`config.mk`:
```
export PLATFORM = ihp-sg13g2
export DESIGN_NAME = tx_dpdm_flat
export DESIGN_NICKNAME = d
export VERILOG_FILES = /design/src/rtl/usb_pkg.sv /design/src/rtl/tx_dpdm_if.sv /design/src/rtl/counter.sv /design/src/rtl/tx_dpdm.sv /design/src/flat_wrapper.sv
export SDC_FILE = /design/constraint.sdc
export NUM_CORES = 1
export LEC_CHECK = 0
export BUFFER_PORTS_ARGS = -buffer_cell sg13g2_buf_2
export CAP_MARGIN = 20
export CORE_MARGIN = 20
export CORE_UTILIZATION = 45
export CTS_CLUSTER_SIZE = 4
export DETAILED_ROUTE_END_ITERATION = 12
export GPL_ROUTABILITY_DRIVEN = 0
export PLACE_DENSITY = 0.63
export SYNTH_ARGS = -nofsm -noshare
export SYNTH_HDL_FRONTEND = slang
export SYNTH_SLANG_ARGS = --single-unit
export TNS_END_PERCENT = 5
```
`constraint.sdc`:
```
create_clock -name clk -period 3.4 [get_ports clk]
set_clock_uncertainty 0.2 [all_clocks]
set_input_delay 0.51 -clock clk [delete_from_list [all_inputs] [get_ports clk]]
set_output_delay 0.51 -clock clk [all_outputs]
set_load 0.05 [all_outputs]
```
`src/rtl/usb_pkg.sv`:
```
// rtl/usb_pkg.sv - shared USB line constants, packet limits and tx state encoding
package usb_pkg;

  localparam logic [1:0] LINE_J = 2'b10;
  localparam logic [1:0] LINE_K = 2'b01;
  localparam logic [1:0] LINE_X = 2'b00;

  localparam int DATA_BITS_DEF   = 101;
  localparam int HSHAKE_BITS_DEF = 8;

  // K/J map of the SYNC field, MSB is the first symbol on the wire (1 = J)
  localparam logic [7:0] SYNC_PATTERN = 8'b0101_0100;

  typedef enum logic [2:0] {
    TX_IDLE,
    TX_SYNC,
    TX_SEND,
    TX_EOP1,
    TX_EOP2,
    TX_EOPJ
  } tx_state_t;

  function automatic logic [1:0] sync_sym(input logic [2:0] idx);
    return SYNC_PATTERN[3'd7 - idx] ? LINE_J : LINE_K;
  endfunction

endpackage

```
`src/rtl/tx_dpdm_if.sv`:
```
// rtl/tx_dpdm_if.sv - NRZI bit stream from the encoder into the line driver
interface tx_dpdm_if;

  logic s_in;
  logic nrzi_valid;
  logic nrzi_last;
  logic nrzi_ready;

  modport master (output s_in, nrzi_valid, nrzi_last, input nrzi_ready);
  modport slave  (input s_in, nrzi_valid, nrzi_last, output nrzi_ready);

endinterface

```
`src/rtl/counter.sv`:
```
// rtl/counter.sv - small up counter with synchronous clear that can count in the clearing cycle
module counter #(
  parameter int WIDTH = 7
) (
  input  logic             clk,
  input  logic             rst,
  input  logic             clr,
  input  logic             en,
  output logic [WIDTH-1:0] q
);

  always_ff @(posedge clk) begin
    if (rst) begin
      q <= '0;
    end else begin
      q <= (clr ? '0 : q) + WIDTH'(en);
    end
  end

endmodule

```
`src/rtl/tx_dpdm.sv`:
```
// rtl/tx_dpdm.sv - USB transmit D+/D- driver: SYNC, NRZI payload, EOP, bus ownership
module tx_dpdm
  import usb_pkg::*;
#(
  parameter int DATA_BITS   = DATA_BITS_DEF,
  parameter int HSHAKE_BITS = HSHAKE_BITS_DEF
) (
  input  logic         clk,
  input  logic         rst,
  input  logic         abort,
  input  logic         start_send,
  input  logic         send_hshake,
  tx_dpdm_if.slave     nrzi,
  output logic [1:0]   bus_out,
  output logic         bus_en,
  output logic         busy,
  output logic         tx_done,
  output logic         tx_error
);

  localparam logic [6:0] DATA_LIM = 7'(DATA_BITS);
  localparam logic [6:0] HS_LIM   = 7'(HSHAKE_BITS);

  tx_state_t  state;
  logic       hshake;
  logic [6:0] cnt;
  logic       cnt_clr;
  logic       cnt_en;

  logic       sync_last;
  logic       window;
  logic       xfer;
  logic       underrun;
  logic [6:0] bit_cnt_nxt;
  logic       at_limit;
  logic       finish;

  // The last SYNC cycle already accepts the first payload bit so it lands right after the final K.
  assign sync_last   = (state == TX_SYNC) && (cnt == 7'd7);
  assign window      = sync_last || (state == TX_SEND);
  assign nrzi.nrzi_ready = window;
  assign xfer        = window && nrzi.nrzi_valid;
  assign underrun    = window && !nrzi.nrzi_valid;
  assign bit_cnt_nxt = ((state == TX_SEND) ? cnt : 7'd0) + 7'd1;
  assign at_limit    = bit_cnt_nxt == (hshake ? HS_LIM : DATA_LIM);
  assign finish      = xfer && (nrzi.nrzi_last || at_limit);

  counter #(.WIDTH(7)) u_counter (
    .clk (clk),
    .rst (rst),
    .clr (cnt_clr),
    .en  (cnt_en),
    .q   (cnt)
  );

  always_comb begin
    cnt_clr = 1'b0;
    cnt_en  = 1'b0;
    if (abort) begin
      cnt_clr = 1'b1;
    end else begin
      case (state)
        TX_IDLE: cnt_clr = 1'b1;
        TX_SYNC: begin
          if (sync_last) begin
            cnt_clr = 1'b1;
            cnt_en  = xfer && !finish;
          end else begin
            cnt_en = 1'b1;
          end
        end
        TX_SEND: begin
          if (underrun || finish) cnt_clr = 1'b1;
          else                    cnt_en  = xfer;
        end
        // EOPJ spends two cycles: one to put J on the wire, one to release the bus.
        TX_EOPJ: begin
          if (cnt == 7'd0) cnt_en  = 1'b1;
          else             cnt_clr = 1'b1;
        end
        default: cnt_clr = 1'b1;
      endcase
    end
  end

  always_ff @(posedge clk) begin
    if (rst) begin
      state    <= TX_IDLE;
      hshake   <= 1'b0;
      bus_out  <= LINE_J;
      bus_en   <= 1'b0;
      busy     <= 1'b0;
      tx_done  <= 1'b0;
      tx_error <= 1'b0;
    end else if (abort) begin
      state    <= TX_IDLE;
      bus_out  <= LINE_J;
      bus_en   <= 1'b0;
      busy     <= 1'b0;
      tx_done  <= 1'b0;
      tx_error <= 1'b0;
    end else begin
      tx_done  <= 1'b0;
      tx_error <= 1'b0;
      case (state)
        TX_IDLE: begin
          bus_out <= LINE_J;
          bus_en  <= 1'b0;
          busy    <= 1'b0;
          if (start_send) begin
            hshake  <= send_hshake;
            state   <= TX_SYNC;
            bus_out <= sync_sym(3'd0);
            bus_en  <= 1'b1;
            busy    <= 1'b1;
          end
        end
        TX_SYNC, TX_SEND: begin
          if (state == TX_SYNC && !sync_last) begin
            bus_out <= sync_sym(cnt[2:0] + 3'd1);
          end else if (xfer) begin
            bus_out <= nrzi.s_in ? LINE_J : LINE_K;
            if (nrzi.nrzi_last) begin
              state    <= TX_EOP1;
              tx_error <= hshake && (bit_cnt_nxt != HS_LIM);
            end else if (at_limit) begin
              state    <= TX_EOP1;
              tx_error <= 1'b1;
            end else begin
              state <= TX_SEND;
            end
          end else begin
            // Underrun: no final bit to show, so the first X goes out immediately.
            bus_out  <= LINE_X;
            tx_error <= 1'b1;
            state    <= TX_EOP2;
          end
        end
        TX_EOP1: begin
          bus_out <= LINE_X;
          state   <= TX_EOP2;
        end
        TX_EOP2: begin
          bus_out <= LINE_X;
          state   <= TX_EOPJ;
        end
        TX_EOPJ: begin
          if (cnt == 7'd0) begin
            bus_out <= LINE_J;
          end else begin
            bus_en  <= 1'b0;
            busy    <= 1'b0;
            tx_done <= 1'b1;
            state   <= TX_IDLE;
          end
        end
        default: state <= TX_IDLE;
      endcase
    end
  end

endmodule

```
`src/flat_wrapper.sv`:
```
// flat-port wrapper written by rule: the top's interface ports become plain ports
module tx_dpdm_flat import usb_pkg::*;
#(
  parameter int DATA_BITS   = DATA_BITS_DEF,
  parameter int HSHAKE_BITS = HSHAKE_BITS_DEF
)
  (clk, rst, abort, start_send, send_hshake, bus_out, bus_en, busy, tx_done, tx_error, nrzi_s_in, nrzi_nrzi_valid, nrzi_nrzi_last, nrzi_nrzi_ready);
  tx_dpdm_if nrzi_i ();
  input  logic clk;
  input  logic rst;
  input  logic abort;
  input  logic start_send;
  input  logic send_hshake;
  output logic [1:0] bus_out;
  output logic bus_en;
  output logic busy;
  output logic tx_done;
  output logic tx_error;
  input wire logic [$bits(nrzi_i.s_in)-1:0] nrzi_s_in;
  input wire logic [$bits(nrzi_i.nrzi_valid)-1:0] nrzi_nrzi_valid;
  input wire logic [$bits(nrzi_i.nrzi_last)-1:0] nrzi_nrzi_last;
  output wire logic [$bits(nrzi_i.nrzi_ready)-1:0] nrzi_nrzi_ready;
  assign nrzi_i.s_in = nrzi_s_in;
  assign nrzi_i.nrzi_valid = nrzi_nrzi_valid;
  assign nrzi_i.nrzi_last = nrzi_nrzi_last;
  assign nrzi_nrzi_ready = nrzi_i.nrzi_ready;
  tx_dpdm #(.DATA_BITS(DATA_BITS), .HSHAKE_BITS(HSHAKE_BITS)) u_core (.clk(clk), .rst(rst), .abort(abort), .start_send(start_send), .send_hshake(send_hshake), .nrzi(nrzi_i), .bus_out(bus_out), .bus_en(bus_en), .busy(busy), .tx_done(tx_done), .tx_error(tx_error));
endmodule
```
### Yosys cells after proc, flatten, opt, wreduce, memory -nomap -nowiden

Memories as Yosys holds them, arrays and structs flattened.
Index checks and enable logic that the tools add are counted.

| word-level totals | value |
|---|---|
| register bits after elaboration | 16 |
| bits in read-only memories | 8 |
| input port bits | 8 |
| output and inout bits | 7 |
| logic and storage cells | 88 |
| memories | 1 |

| cells by class | value |
|---|---|
| add/sub/neg operators | 4 |
| $lt $le $gt $ge | 1 |
| equality and inequality tests | 12 |
| muxes and demuxes | 34 |
| bitwise operators | 3 |
| reductions and logical operators | 26 |

Memories:

| name | words | bits a word | read ports | clocked after Yosys merged registers in | wr ports | line | text |
|---|---|---|---|---|---|---|---|
| (name not given) | 8 | 1 | 1 | 0 | 0 | usb_pkg.sv:24 | `return SYNC_PATTERN[3'd7 - idx] ? LINE_J : LINE_K;` |

Operators by type and width:

| cell | count |
|---|---|
| 7-bit two-way mux | 3 |
| 1-bit two-way mux | 15 |
| 3-bit two-way mux | 5 |
| 3-bit case mux with 5 select lines | 1 |
| 2-bit two-way mux | 6 |
| 2-bit case mux with 4 select lines | 1 |
| 7-bit by 1-bit adder with 7-bit output | 1 |
| 7-bit by 1-bit adder with 7-bit output (second input constant) | 1 |
| 7-bit by 3-bit == test with 1-bit output (second input constant) | 1 |
| 7-bit == test | 1 |
| 1-bit logical AND | 7 |
| 7-bit logical NOT | 1 |
| 7-bit by 4-bit != test with 1-bit output (second input constant) | 1 |
| 3-bit by 2-bit == test with 1-bit output (second input constant) | 2 |
| 3-bit == test (second input constant) | 2 |
| 2-bit != test (second input constant) | 3 |
| 1-bit case mux with 3 select lines | 2 |
| 3-bit AND reduction | 2 |
| 2-bit OR reduction | 3 |
| 3-bit by 4-bit less-than comparator with 1-bit output (second input constant) | 1 |
| 2-bit AND reduction | 2 |
| 4-bit nonzero test | 1 |
| 4-bit OR reduction | 1 |
| 3-bit by 1-bit adder with 3-bit output (second input constant) | 1 |
| other kinds (10) | 16 |

### Longest topological paths before layout

Gate-level depths: netlist (run 1).

| depth | value |
|---|---|
| depth after elaboration | 12 |
| depth in mapped cells | 8 |
| mapped depth without buffers | 5 |

### By module

Synthesis (run 1) repeated with hierarchy kept, for this count alone.

| unflattened totals | value |
|---|---|
| cells, all modules | 131 |
| area, all modules | 1895.9 um^2 |

By module, submodules not included:

| module | instances | cells an instance | area each (um^2) | sequential area each (um^2) |
|---|---|---|---|---|
| tx_dpdm | 1 | 94 | 1259.1 | 440.9 |
| counter | 1 | 37 | 636.9 | 342.9 |

### Worst setup path after synthesis (run 1)

OpenSTA, ideal clock, no wires.

| path | value |
|---|---|
| path kind | register to output |
| start point | reg u_core.u_counter.q[0] |
| end point | out nrzi_nrzi_ready |
| arrival | 1.060 ns |
| required time | 2.690 ns |
| setup slack | 1.630 ns |
| cell stages (with the launch flop) | 7 |
| path buffers | 2 |
| cells stage by stage | dfrbpq_1 -> buf_8 -> and3_1 -> buf_4 -> and2_1 -> nand2_1 -> o21ai_1 |

| on the way | value |
|---|---|
| longest elaborated chain between the ends | 3 |

Ends and longest elaborated chain:

| element | line | text |
|---|---|---|
| start, declared | counter.sv:9 | `output logic [WIDTH-1:0] q` |
| start signal, assigned | counter.sv:16 | `q <= (clr ? '0 : q) + WIDTH'(en);` |
| 7-bit by 3-bit == test with 1-bit output | tx_dpdm.sv:39 | `assign sync_last = (state == TX_SYNC) && (cnt == 7'd7);` |
| 1-bit logical AND | tx_dpdm.sv:39 |  |
| 1-bit logical OR | tx_dpdm.sv:40 | `assign window = sync_last \|\| (state == TX_SEND);` |
| end, declared | flat_wrapper.sv:22 | `output wire logic [$bits(nrzi_i.nrzi_ready)-1:0] nrzi_nrzi_ready;` |

No other way between the ends.

### Final worst setup path (run 1)

| path | value |
|---|---|
| start point | reg u_core.u_counter.q[3] |
| end point | out nrzi_nrzi_ready |

The elaborated chain is that of the path after synthesis.

==> impl_metrics.env, run 1 <==
export IMPL_synthesis_area_mm2=0.00191
export IMPL_max_cap_violations=0
export IMPL_drv_fanout=0
export IMPL_grt_first_pass_wirelength_mm=5.47
export IMPL_power_density_mw_per_mm2=166
export IMPL_arrival_ns=1.22
export IMPL_synth_seq_cells=16
export IMPL_die_area_mm2=0.0111
export IMPL_setup_slack_ns=1.47
export IMPL_cts_root_buf="buf_2"
export IMPL_crit_chain="nor4_2 -> and2_1 -> nand2_1 -> o21ai_1 -> buf_2"
export IMPL_worst_r2r_setup_slack_ns=1.84
export IMPL_r2r_end="u_core.u_counter.q[0]"
export IMPL_cp_top_family="simple AND/OR/NAND/NOR gates"
export IMPL_crit_end="nrzi_nrzi_ready"
export IMPL_grt_ovfl_total=0
export IMPL_rsz0062_at_grt="no"
export IMPL_finalSetupTns_ns=0
export IMPL_grt_max_degree=9
export IMPL_via_per_inst=6.13
export IMPL_detailed_place_area_mm2=0.00207
export IMPL_synth_flop_cell="dfrbpq_1"
export IMPL_setup_worst_path_class="flop to output port"
export IMPL_num_tap_cells=0
export IMPL_dp_hpwl_mm=2.60
export IMPL_cts_sinks=16
export IMPL_path_depth=5
export IMPL_tritoncts="built"
export IMPL_ir_worst_vdd_mv=1.08
export IMPL_drive_gt1_share_pct=14.6
export IMPL_syn_avg_cell_area_um2=15.0
export IMPL_fin_area_mm2=0.00212
export IMPL_grt_total_usage_pct=4.61
export IMPL_num_rows=16
export IMPL_antenna_left=0
export IMPL_hp_class="flop to flop"
export IMPL_ctsHoldBuffers=0
export IMPL_cts_repair_resized=0
export IMPL_tightest_slew_ns=0.277
export IMPL_relSlewSlack_pct=88.9
export IMPL_critPathLaunchType="flop"
export IMPL_clk_path_buf_depth=2
export IMPL_core_mm2=0.00392
export IMPL_postLayoutCoreUtil_pct=54.1
export IMPL_htree_levels=2
export IMPL_antenna_found_initial=0
export IMPL_antennaDiodeCount=0
export IMPL_yosysSeqAreaShare_pct=41.0
export IMPL_port_buffers=14
export IMPL_cpMaxStageDelayCell="nor4_2"
export IMPL_regToRegStartpoint="u_core.state[0]"
export IMPL_power_leakage_nw=118
export IMPL_cp_end_kind="output port"
export IMPL_finalSetupViolCount=0
export IMPL_die_w_um=105
export IMPL_nets=168
export IMPL_status="finished clean"
export IMPL_path_buf_inv=1
export IMPL_power_mw=0.351
export IMPL_pre_cts_ws_ns=1.66
export IMPL_final_hold_violation_count=0
export IMPL_netlist_instances=128
export IMPL_first_pass_iters=4
export IMPL_clkTransAtPathRegs_ns=0.05
export IMPL_critical_path_max_stage_delay_ns=0.26
export IMPL_cts_inserted_buffers=5
export IMPL_wl_per_cell_um=20.8
export IMPL_drt_total_wl_mm=3.29
export IMPL_grt_pass1_vias=992
export IMPL_fmax_ghz=0.518
export IMPL_area_growth_pct=10.7
export IMPL_ios=15
export IMPL_synth_cell_types=32
export IMPL_maxSlewViolCount=0
export IMPL_crit_start="u_core.u_counter.q[3]"
export IMPL_min_period_ns=1.93
export IMPL_drc=0
export IMPL_cts_setup_buffers=0
export IMPL_fin_crit_sh_pct=56.8
export IMPL_die_h_um=105
export IMPL_required_ns=2.69
export IMPL_r2r_cells=5
export IMPL_clk_latency_ns=0.19
export IMPL_num_vias=968
export IMPL_ys_warn_count=1
export IMPL_critPathMaxFanout=5
export IMPL_drt_iter0_markers=32
export IMPL_start_util_pct=48.8
worst min path at each step:
stage	startpoint	endpoint	slack (ns)	depth (start not counted)
6_report	u_core.bus_out[1]	u_core.bus_out[1]	0.15	2
5_1_grt	u_core.bus_out[1]	u_core.bus_out[1]	0.18	2
4_1_cts	u_core.bus_out[1]	u_core.bus_out[1]	0.15	2
3_5_place_dp	u_core.state[1]	u_core.tx_error	0.14	2
3_3_place_gp	u_core.bus_out[1]	u_core.bus_out[1]	0.12	2
2_1_floorplan	u_core.u_counter.q[3]	u_core.u_counter.q[3]	0.14	2
through the flow:
| stage | hold slack [ns] | instances |
|---|---|---|
| floorplan | 0.137 | 143 |
| finish | 0.145 | 158 |
| global route | 0.177 | 158 |
| CTS | 0.154 | 158 |
| detailed placement | 0.141 | 153 |
| global placement | 0.123 | 153 |
report_power, final:
group	internal, mW	switching, mW	total, mW
clock	0.0290	0.0413	0.0704
sequential	0.256	0.00151	0.257
combinational	0.00875	0.0146	0.0234
total	0.293	0.0574	0.351
sequential cells by signal, summed over array words and instances (netlist names):
| signal | flops |
|---|---|
| u_core.u_counter.q | 7 |
| u_core.state | 3 |
| u_core.bus_out | 2 |
| u_core.bus_en | 1 |
| u_core.hshake | 1 |
| u_core.tx_done | 1 |
| u_core.tx_error | 1 |
cell type report:
type | count | area, um^2
multi-input cells | 99 | 996
fillers | 231 | 1800
tie cells | 16 | 116
flip-flops and latches | 16 | 784
clock buffers | 5 | 45.4
repair buffers | 18 | 156
inverters | 4 | 21.8
cells in the mapped netlist, types with 2 or more instances:
master,number,area (um^2)
dfrbpq_1,16,784
nor2_1,16,116
nand2_1,10,72.6
o21ai_1,10,90.7
a21oi_1,9,81.6
nor2b_1,8,72.6
a22oi_1,6,65.1
a21o_1,4,50.8
a221oi_1,4,58.1
buf_4,4,58.1
inv_1,4,21.8
nand2b_1,4,36.3
nand3_1,4,36.3
nor3_1,4,36.3
xnor2_1,3,43.5
xor2_1,3,43.5
and3_1,2,25.4
buf_1,2,14.5
or4_1,2,29.0
cell families after synthesis:
logic type	after synthesis	share of synthesized area, %
and+or+nand+nor	59	28.4
AOI/OAI and AO/OA	33	18.1
DFF	16	41.0
buffers and inverters	12	6.64
xor gates and xnor gates	6	4.55
muxes	1	0.948
other	1	0.379
cell usage in the layout, fill, tap and decap left out, drive strengths merged, types with 2 or more instances in the layout:
cell	n
nand2b	4
nand3	4
xnor2	3
or4	3
inv	4
xor2	3
nor2b	8
nor3	4
tiehi	16
a221oi	4
buf	23
or2	2
and3	2
nand2	10
dfrbpq	16
a22oi	6
a21o	4
nor2	16
o21ai	10
a21oi	9
worst register-to-register path, stage by stage, from the launching register on:
cell	delay (ns)
dfrbpq_1	0.25
nor2b_1	0.25
nand4_1	0.30
a21o_1	0.19
a21o_1	0.11
a221oi_1	0.13
routing by layer:
layer	track usage [%]	wire length (um)
Metal3	7.37	1550
Metal2	11.4	1610
Metal5	0	0
Metal4	0.224	131
No activity file was read; power rests on OpenSTA's default activity.
==> run 2: changes to the inputs <==
- PLACE_DENSITY: 0.63 -> 0.66
- clock period: 3.4 -> 1.7 ns (I/O delays scaled with it)
==> run 2 against run 1 <==
  * Global-route usage up 0.077 points
  * Sequential share of layout area down 1.1 points
  * Via count up 2.7%
  * Register-to-register slack worse by 1.7 ns
  * Non-clock buffer count up 8
  * Final area up 3.7%
  * Sequential cell count unchanged
  * Final cell count up 5.1%
  * Critical path depth unchanged
  * First-iteration DRC count rose to 2.8 times the previous value
  * Total power up 100%
==> impl_metrics.env, run 2 (synthesized netlist as in run 1, its figures left out) <==
export IMPL_status="finished clean"
export IMPL_drt_iter0_markers=91
export IMPL_grt_first_pass_wirelength_mm=5.64
export IMPL_largest_register_ff_count=7
export IMPL_regArea_um2=787
export IMPL_p_int_mw=0.588
export IMPL_antenna_left=0
export IMPL_max_flop_register="u_core.u_counter.q"
export IMPL_start_util_pct=48.8
export IMPL_die_area_mm2=0.0111
export IMPL_final_common_cell="buf_2"
export IMPL_max_cap_violations=0
export IMPL_pre_cts_ws_ns=0.222
export IMPL_critPathLaunchType="flop"
export IMPL_htree_levels=2
export IMPL_seq_power_share_pct=73.1
export IMPL_tightest_slew_ns=0.228
export IMPL_top_regs="u_core.u_counter.q: 7 flops, u_core.state: 3 flops, u_core.bus_out: 2 flops"
export IMPL_min_period_ns=1.64
export IMPL_setup_worst_path_class="flop to output port"
export IMPL_relSlewSlack_pct=90.9
export IMPL_via_per_inst=5.99
export IMPL_multiInputGateArea_um2=998
export IMPL_cts_sinks=16
export IMPL_core_mm2=0.00392
export IMPL_final_hold_violation_count=0
export IMPL_setup_slack_ns=0.0580
export IMPL_routed_wl_metal3_mm=1.65
export IMPL_p_comb_share_pct=6.7
export IMPL_num_rows=16
export IMPL_die_w_um=105
export IMPL_fillers=228
export IMPL_clkTransAtPathRegs_ns=0.05
export IMPL_wl_per_cell_um=20.9
export IMPL_drt_total_wl_mm=3.47
export IMPL_clockPowerShare_pct=20.2
export IMPL_clk_latency_ns=0.19
export IMPL_drive_gt1_share_pct=16.3
export IMPL_fin_crit_sh_pct=96.6
export IMPL_p_switching_mw=0.116
export IMPL_required_ns=1.24
export IMPL_arrival_ns=1.19
export IMPL_num_tap_cells=0
export IMPL_cts_inserted_buffers=5
export IMPL_finalSetupViolCount=0
export IMPL_first_pass_iters=4
export IMPL_tritoncts="built"
export IMPL_wl_metal4_um=89
export IMPL_drv_fanout=0
export IMPL_power_leakage_nw=115
export IMPL_ir_worst_vdd_mv=2.47
export IMPL_metal2Wirelength_mm=1.73
export IMPL_dp_hpwl_mm=2.61
export IMPL_antennaDiodeCount=0
export IMPL_grt_pass1_vias=1005
export IMPL_power_mw=0.704
export IMPL_die_h_um=105
export IMPL_clk_path_buf_depth=2
export IMPL_fmax_ghz=0.609
export IMPL_swShare_pct=16.4
export IMPL_nets=176
export IMPL_port_buffers=14
export IMPL_cts_root_buf="buf_2"
export IMPL_grt_total_usage_pct=4.69
export IMPL_critPathMaxFanout=7
export IMPL_maxSlewViolCount=0
export IMPL_hp_class="input pin to flop"
export IMPL_area_growth_pct=14.8
export IMPL_num_vias=994
export IMPL_power_density_mw_per_mm2=320
export IMPL_cp_end_kind="output port"
export IMPL_drc=0
export IMPL_grt_ovfl_total=0
export IMPL_ios=15
export IMPL_antenna_found_initial=0
export IMPL_grt_max_degree=9
export IMPL_layout_common_cells="18 x buf_2, 16 x nor2_1, 16 x tiehi"
## run 2: what timing repair did
item,CTS,global route
hold buffers,1,0
setup buffers,0,6
setup endpoints to repair,0,1
gates resized for setup,0,5
endpoints found under the hold margin,1,0
## run 2: worst paths after layout
| path | startpoint | slack, ns | to | cells past startpoint |
|---|---|---|---|---|
| max | u_core.u_counter.q[4] | 0.06 | nrzi_nrzi_ready | 5 |
| min | start_send | 0.08 | u_core.state[0] | 3 |
| max reg2reg | u_core.u_counter.q[4] | 0.10 | u_core.state[0] | 8 |
| min reg2reg | u_core.bus_out[1] | 0.13 | u_core.bus_out[1] | 2 |
## run 2: cell type report
type,count,share of cell area (%)
clock buffers,5,2.06
tie cells,16,5.28
inverters,4,0.991
multi-input cells,99,45.4
repair buffers,26,10.4
flip-flops and latches,16,35.8
## run 2: critical path, stage by stage, from the launching register on
cell,delay [ns]
dfrbpq_1,0.24
nor4_2,0.24
and2_2,0.18
nand2_1,0.07
o21ai_1,0.11
buf_4,0.15
## run 2: metrics by stage
step	setup TNS, ns	cell area (um^2)	instances	hold WS [ns]	utilization, %
global placement	0	2080	154	0.121	53.1
CTS	0	2140	160	0.0787	54.7
finish	0	2200	166	0.0820	56.1
floorplan	0	2020	143	0.108	-
detailed placement	0	2080	154	0.126	53.1
global route	-0.0192	2200	166	0.0790	56.1
## run 2: per-layer routing
metal   vias up  track usage, %  share of wire (%)
Metal1      520               -                  -
Metal2      458            10.9                 50
Metal3       16            8.17                 48
Metal4        0               0                2.6
Metal5        -               0                  0
## run 2: power groups by stage
| stage | registers (mW) | clock network [mW] | logic, mW |
|---|---|---|---|
| floorplan | 0.525 | 0 | 0.0290 |
| global placement | 0.522 | 0 | 0.0451 |
| detailed placement | 0.522 | 0 | 0.0453 |
| CTS | 0.514 | 0.148 | 0.0467 |
| global route | 0.514 | 0.163 | 0.0519 |
| finish | 0.515 | 0.142 | 0.0472 |
==> run 3: changes to the inputs <==
--- a/config.mk
+++ b/config.mk
@@ -18,2 +18 @@
 export SYNTH_SLANG_ARGS = --single-unit
-export TNS_END_PERCENT = 5
==> constraint.sdc (replaced) <==
create_clock -name clk -period 1.7 [get_ports clk]
set_clock_uncertainty 0.2 [all_clocks]
set_input_delay 0.34 -clock clk [delete_from_list [all_inputs] [get_ports clk]]
set_output_delay 0.34 -clock clk [all_outputs]
set_load 0.05 [all_outputs]
==> run 3 against run 2 <==
  * Clock power barely moved
  * Wire length shrank 4.8%
  * Worst setup slack better by 0.039 ns
  * Worst hold slack better by 0.00062 ns
  * Critical path depth unchanged
  * Sequential cell count unchanged
  * Largest cell class unchanged
==> impl_metrics.env, run 3 (synthesized netlist as in run 1, its figures left out) <==
export IMPL_status="finished clean"
export IMPL_regToRegStartpoint="u_core.u_counter.q[3]"
export IMPL_ios=15
export IMPL_cts_root_buf="buf_2"
export IMPL_finalSetupViolCount=0
export IMPL_p_switching_mw=0.115
export IMPL_tritoncts="built"
export IMPL_detailed_place_area_mm2=0.00210
export IMPL_fin_area_mm2=0.00219
export IMPL_whs_path_depth=2
export IMPL_routed_wl_metal3_mm=1.54
export IMPL_layout_common_cells="19 x buf_2, 16 x nor2_1, 16 x tiehi"
export IMPL_grt_first_pass_wirelength_mm=5.49
export IMPL_setup_slack_ns=0.0975
export IMPL_drive_gt1_share_pct=17.6
export IMPL_clkTransAtPathRegs_ns=0.05
export IMPL_wl_metal4_um=62
export IMPL_metal2Wirelength_mm=1.66
export IMPL_rsz0062_at_grt="no"
export IMPL_wl_per_cell_um=20.0
export IMPL_clockPowerShare_pct=20.1
export IMPL_ir_worst_vdd_mv=3.34
export IMPL_pre_cts_ws_ns=0.204
export IMPL_clk_path_buf_depth=2
export IMPL_num_vias=942
export IMPL_grt_ovfl_total=0
export IMPL_top_regs="u_core.u_counter.q: 7 flops, u_core.state: 3 flops, u_core.bus_out: 2 flops"
export IMPL_via_per_inst=5.71
export IMPL_setup_worst_path_class="flop to output port"
export IMPL_drv_fanout=0
export IMPL_arrival_ns=1.06
export IMPL_final_hold_violation_count=0
export IMPL_die_area_mm2=0.0111
export IMPL_start_util_pct=48.8
export IMPL_fmax_ghz=0.624
export IMPL_final_common_cell="buf_2"
export IMPL_critPathMaxFanout=7
export IMPL_fillers=229
export IMPL_cp_end_kind="output port"
export IMPL_die_w_um=105
export IMPL_swShare_pct=16.4
export IMPL_clk_latency_ns=0.18
export IMPL_min_to="u_core.hshake"
export IMPL_grt_pass1_vias=1007
export IMPL_min_period_ns=1.60
export IMPL_critical_path_max_stage_delay_ns=0.22
export IMPL_critPathLaunchType="flop"
export IMPL_power_leakage_nw=116
export IMPL_worst_r2r_setup_slack_ns=0.20
export IMPL_required_ns=1.16
export IMPL_antenna_left=0
export IMPL_maxSlewViolCount=0
export IMPL_drt_iter0_markers=75
export IMPL_cpMaxStageDelayCell="dfrbpq_2"
export IMPL_power_mw=0.703
export IMPL_seq_power_share_pct=73.3
export IMPL_drc=0
export IMPL_htree_levels=2
export IMPL_dp_hpwl_mm=2.62
export IMPL_worstHoldStart="rst"
export IMPL_first_pass_iters=4
export IMPL_max_cap_violations=0
export IMPL_path_buf_inv=1
export IMPL_power_density_mw_per_mm2=321
export IMPL_finalSetupTns_ns=0
export IMPL_p_int_mw=0.587
export IMPL_relSlewSlack_pct=90.4
export IMPL_largest_register_ff_count=7
export IMPL_cts_sinks=16
export IMPL_drt_total_wl_mm=3.30
export IMPL_p_comb_share_pct=6.6
export IMPL_antenna_found_initial=0
export IMPL_num_rows=16
export IMPL_cts_inserted_buffers=5
export IMPL_antennaDiodeCount=0
export IMPL_r2r_cells=5
export IMPL_cp_top_family="simple AND/OR/NAND/NOR gates"
export IMPL_port_buffers=14
export IMPL_crit_chain="nor4_2 -> and2_2 -> nand2_1 -> o21ai_1 -> buf_4"
export IMPL_num_tap_cells=0
export IMPL_grt_max_degree=9
export IMPL_max_flop_register="u_core.u_counter.q"
export IMPL_tightest_slew_ns=0.240
export IMPL_nets=175
export IMPL_die_h_um=105
export IMPL_r2r_end="u_core.u_counter.q[5]"
export IMPL_area_growth_pct=14.2
export IMPL_postLayoutCoreUtil_pct=55.8
export IMPL_grt_total_usage_pct=4.57
export IMPL_core_mm2=0.00392
export IMPL_ctsHoldBuffers=0
export IMPL_hp_class="input pin to flop"
export IMPL_fin_crit_sh_pct=94.3
-- run 3: how the worst max path moves through the flow --
| stage | from | to | cells after the start |
|---|---|---|---|
| after CTS | u_core.u_counter.q[2] | nrzi_nrzi_ready | 5 |
| final | u_core.u_counter.q[4] | nrzi_nrzi_ready | 5 |
| after floorplan | u_core.u_counter.q[0] | nrzi_nrzi_ready | 6 |
| after detailed placement | u_core.u_counter.q[2] | nrzi_nrzi_ready | 5 |
| after global routing | u_core.u_counter.q[0] | nrzi_nrzi_ready | 5 |
| after global placement | u_core.u_counter.q[3] | u_core.u_counter.q[6] | 5 |
-- run 3: cell type report --
class                      instances  area (um^2)  share of cell area (%)
clock buffer                       5         45.4                    2.07
inverter                           4         21.8                   0.996
multi-input combinational         99         1000                    45.8
sequential                        16          787                    36.0
tie                               16          116                    5.31
timing repair buffer              25          214                    9.79
-- run 3: metrics by stage --
stage / hold slack (ns) / std cells
2_1_floorplan: 0.137 / 143
3_3_place_gp: 0.125 / 156
3_5_place_dp: 0.124 / 156
4_1_cts: 0.0734 / 161
5_1_grt: 0.0760 / 165
6_report: 0.0826 / 165
-- run 3: power groups by stage --
| stage | Sequential [mW] | Clock [mW] | Combinational, mW |
|---|---|---|---|
| floorplan | 0.525 | 0 | 0.0290 |
| global placement | 0.522 | 0 | 0.0452 |
| detailed placement | 0.522 | 0 | 0.0455 |
| CTS | 0.514 | 0.147 | 0.0456 |
| global route | 0.515 | 0.162 | 0.0512 |
| finish | 0.515 | 0.142 | 0.0463 |
-- run 3: metal layers --
metal | vias up | part of all wire (%) | GRT usage, %
Metal5 | - | 1.1 | 0
Metal4 | 3 | 1.9 | 0
Metal1 | 517 | - | -
Metal3 | 10 | 47 | 7.90
Metal2 | 412 | 50 | 10.7
-- run 3: repair_timing --
action                     in CTS  in global routing
pin swaps                       0                  3
setup buffers                   0                  4
resized for setup               1                  6
setup endpoints to repair       1                  1
-- run 3: worst register-to-register path, stage delays in order (launching register included) --
cell      delay (ns)
dfrbpq_1        0.22
or4_2           0.28
o21ai_1         0.17
a21oi_1         0.12
or4_1           0.30
nor2_1          0.09
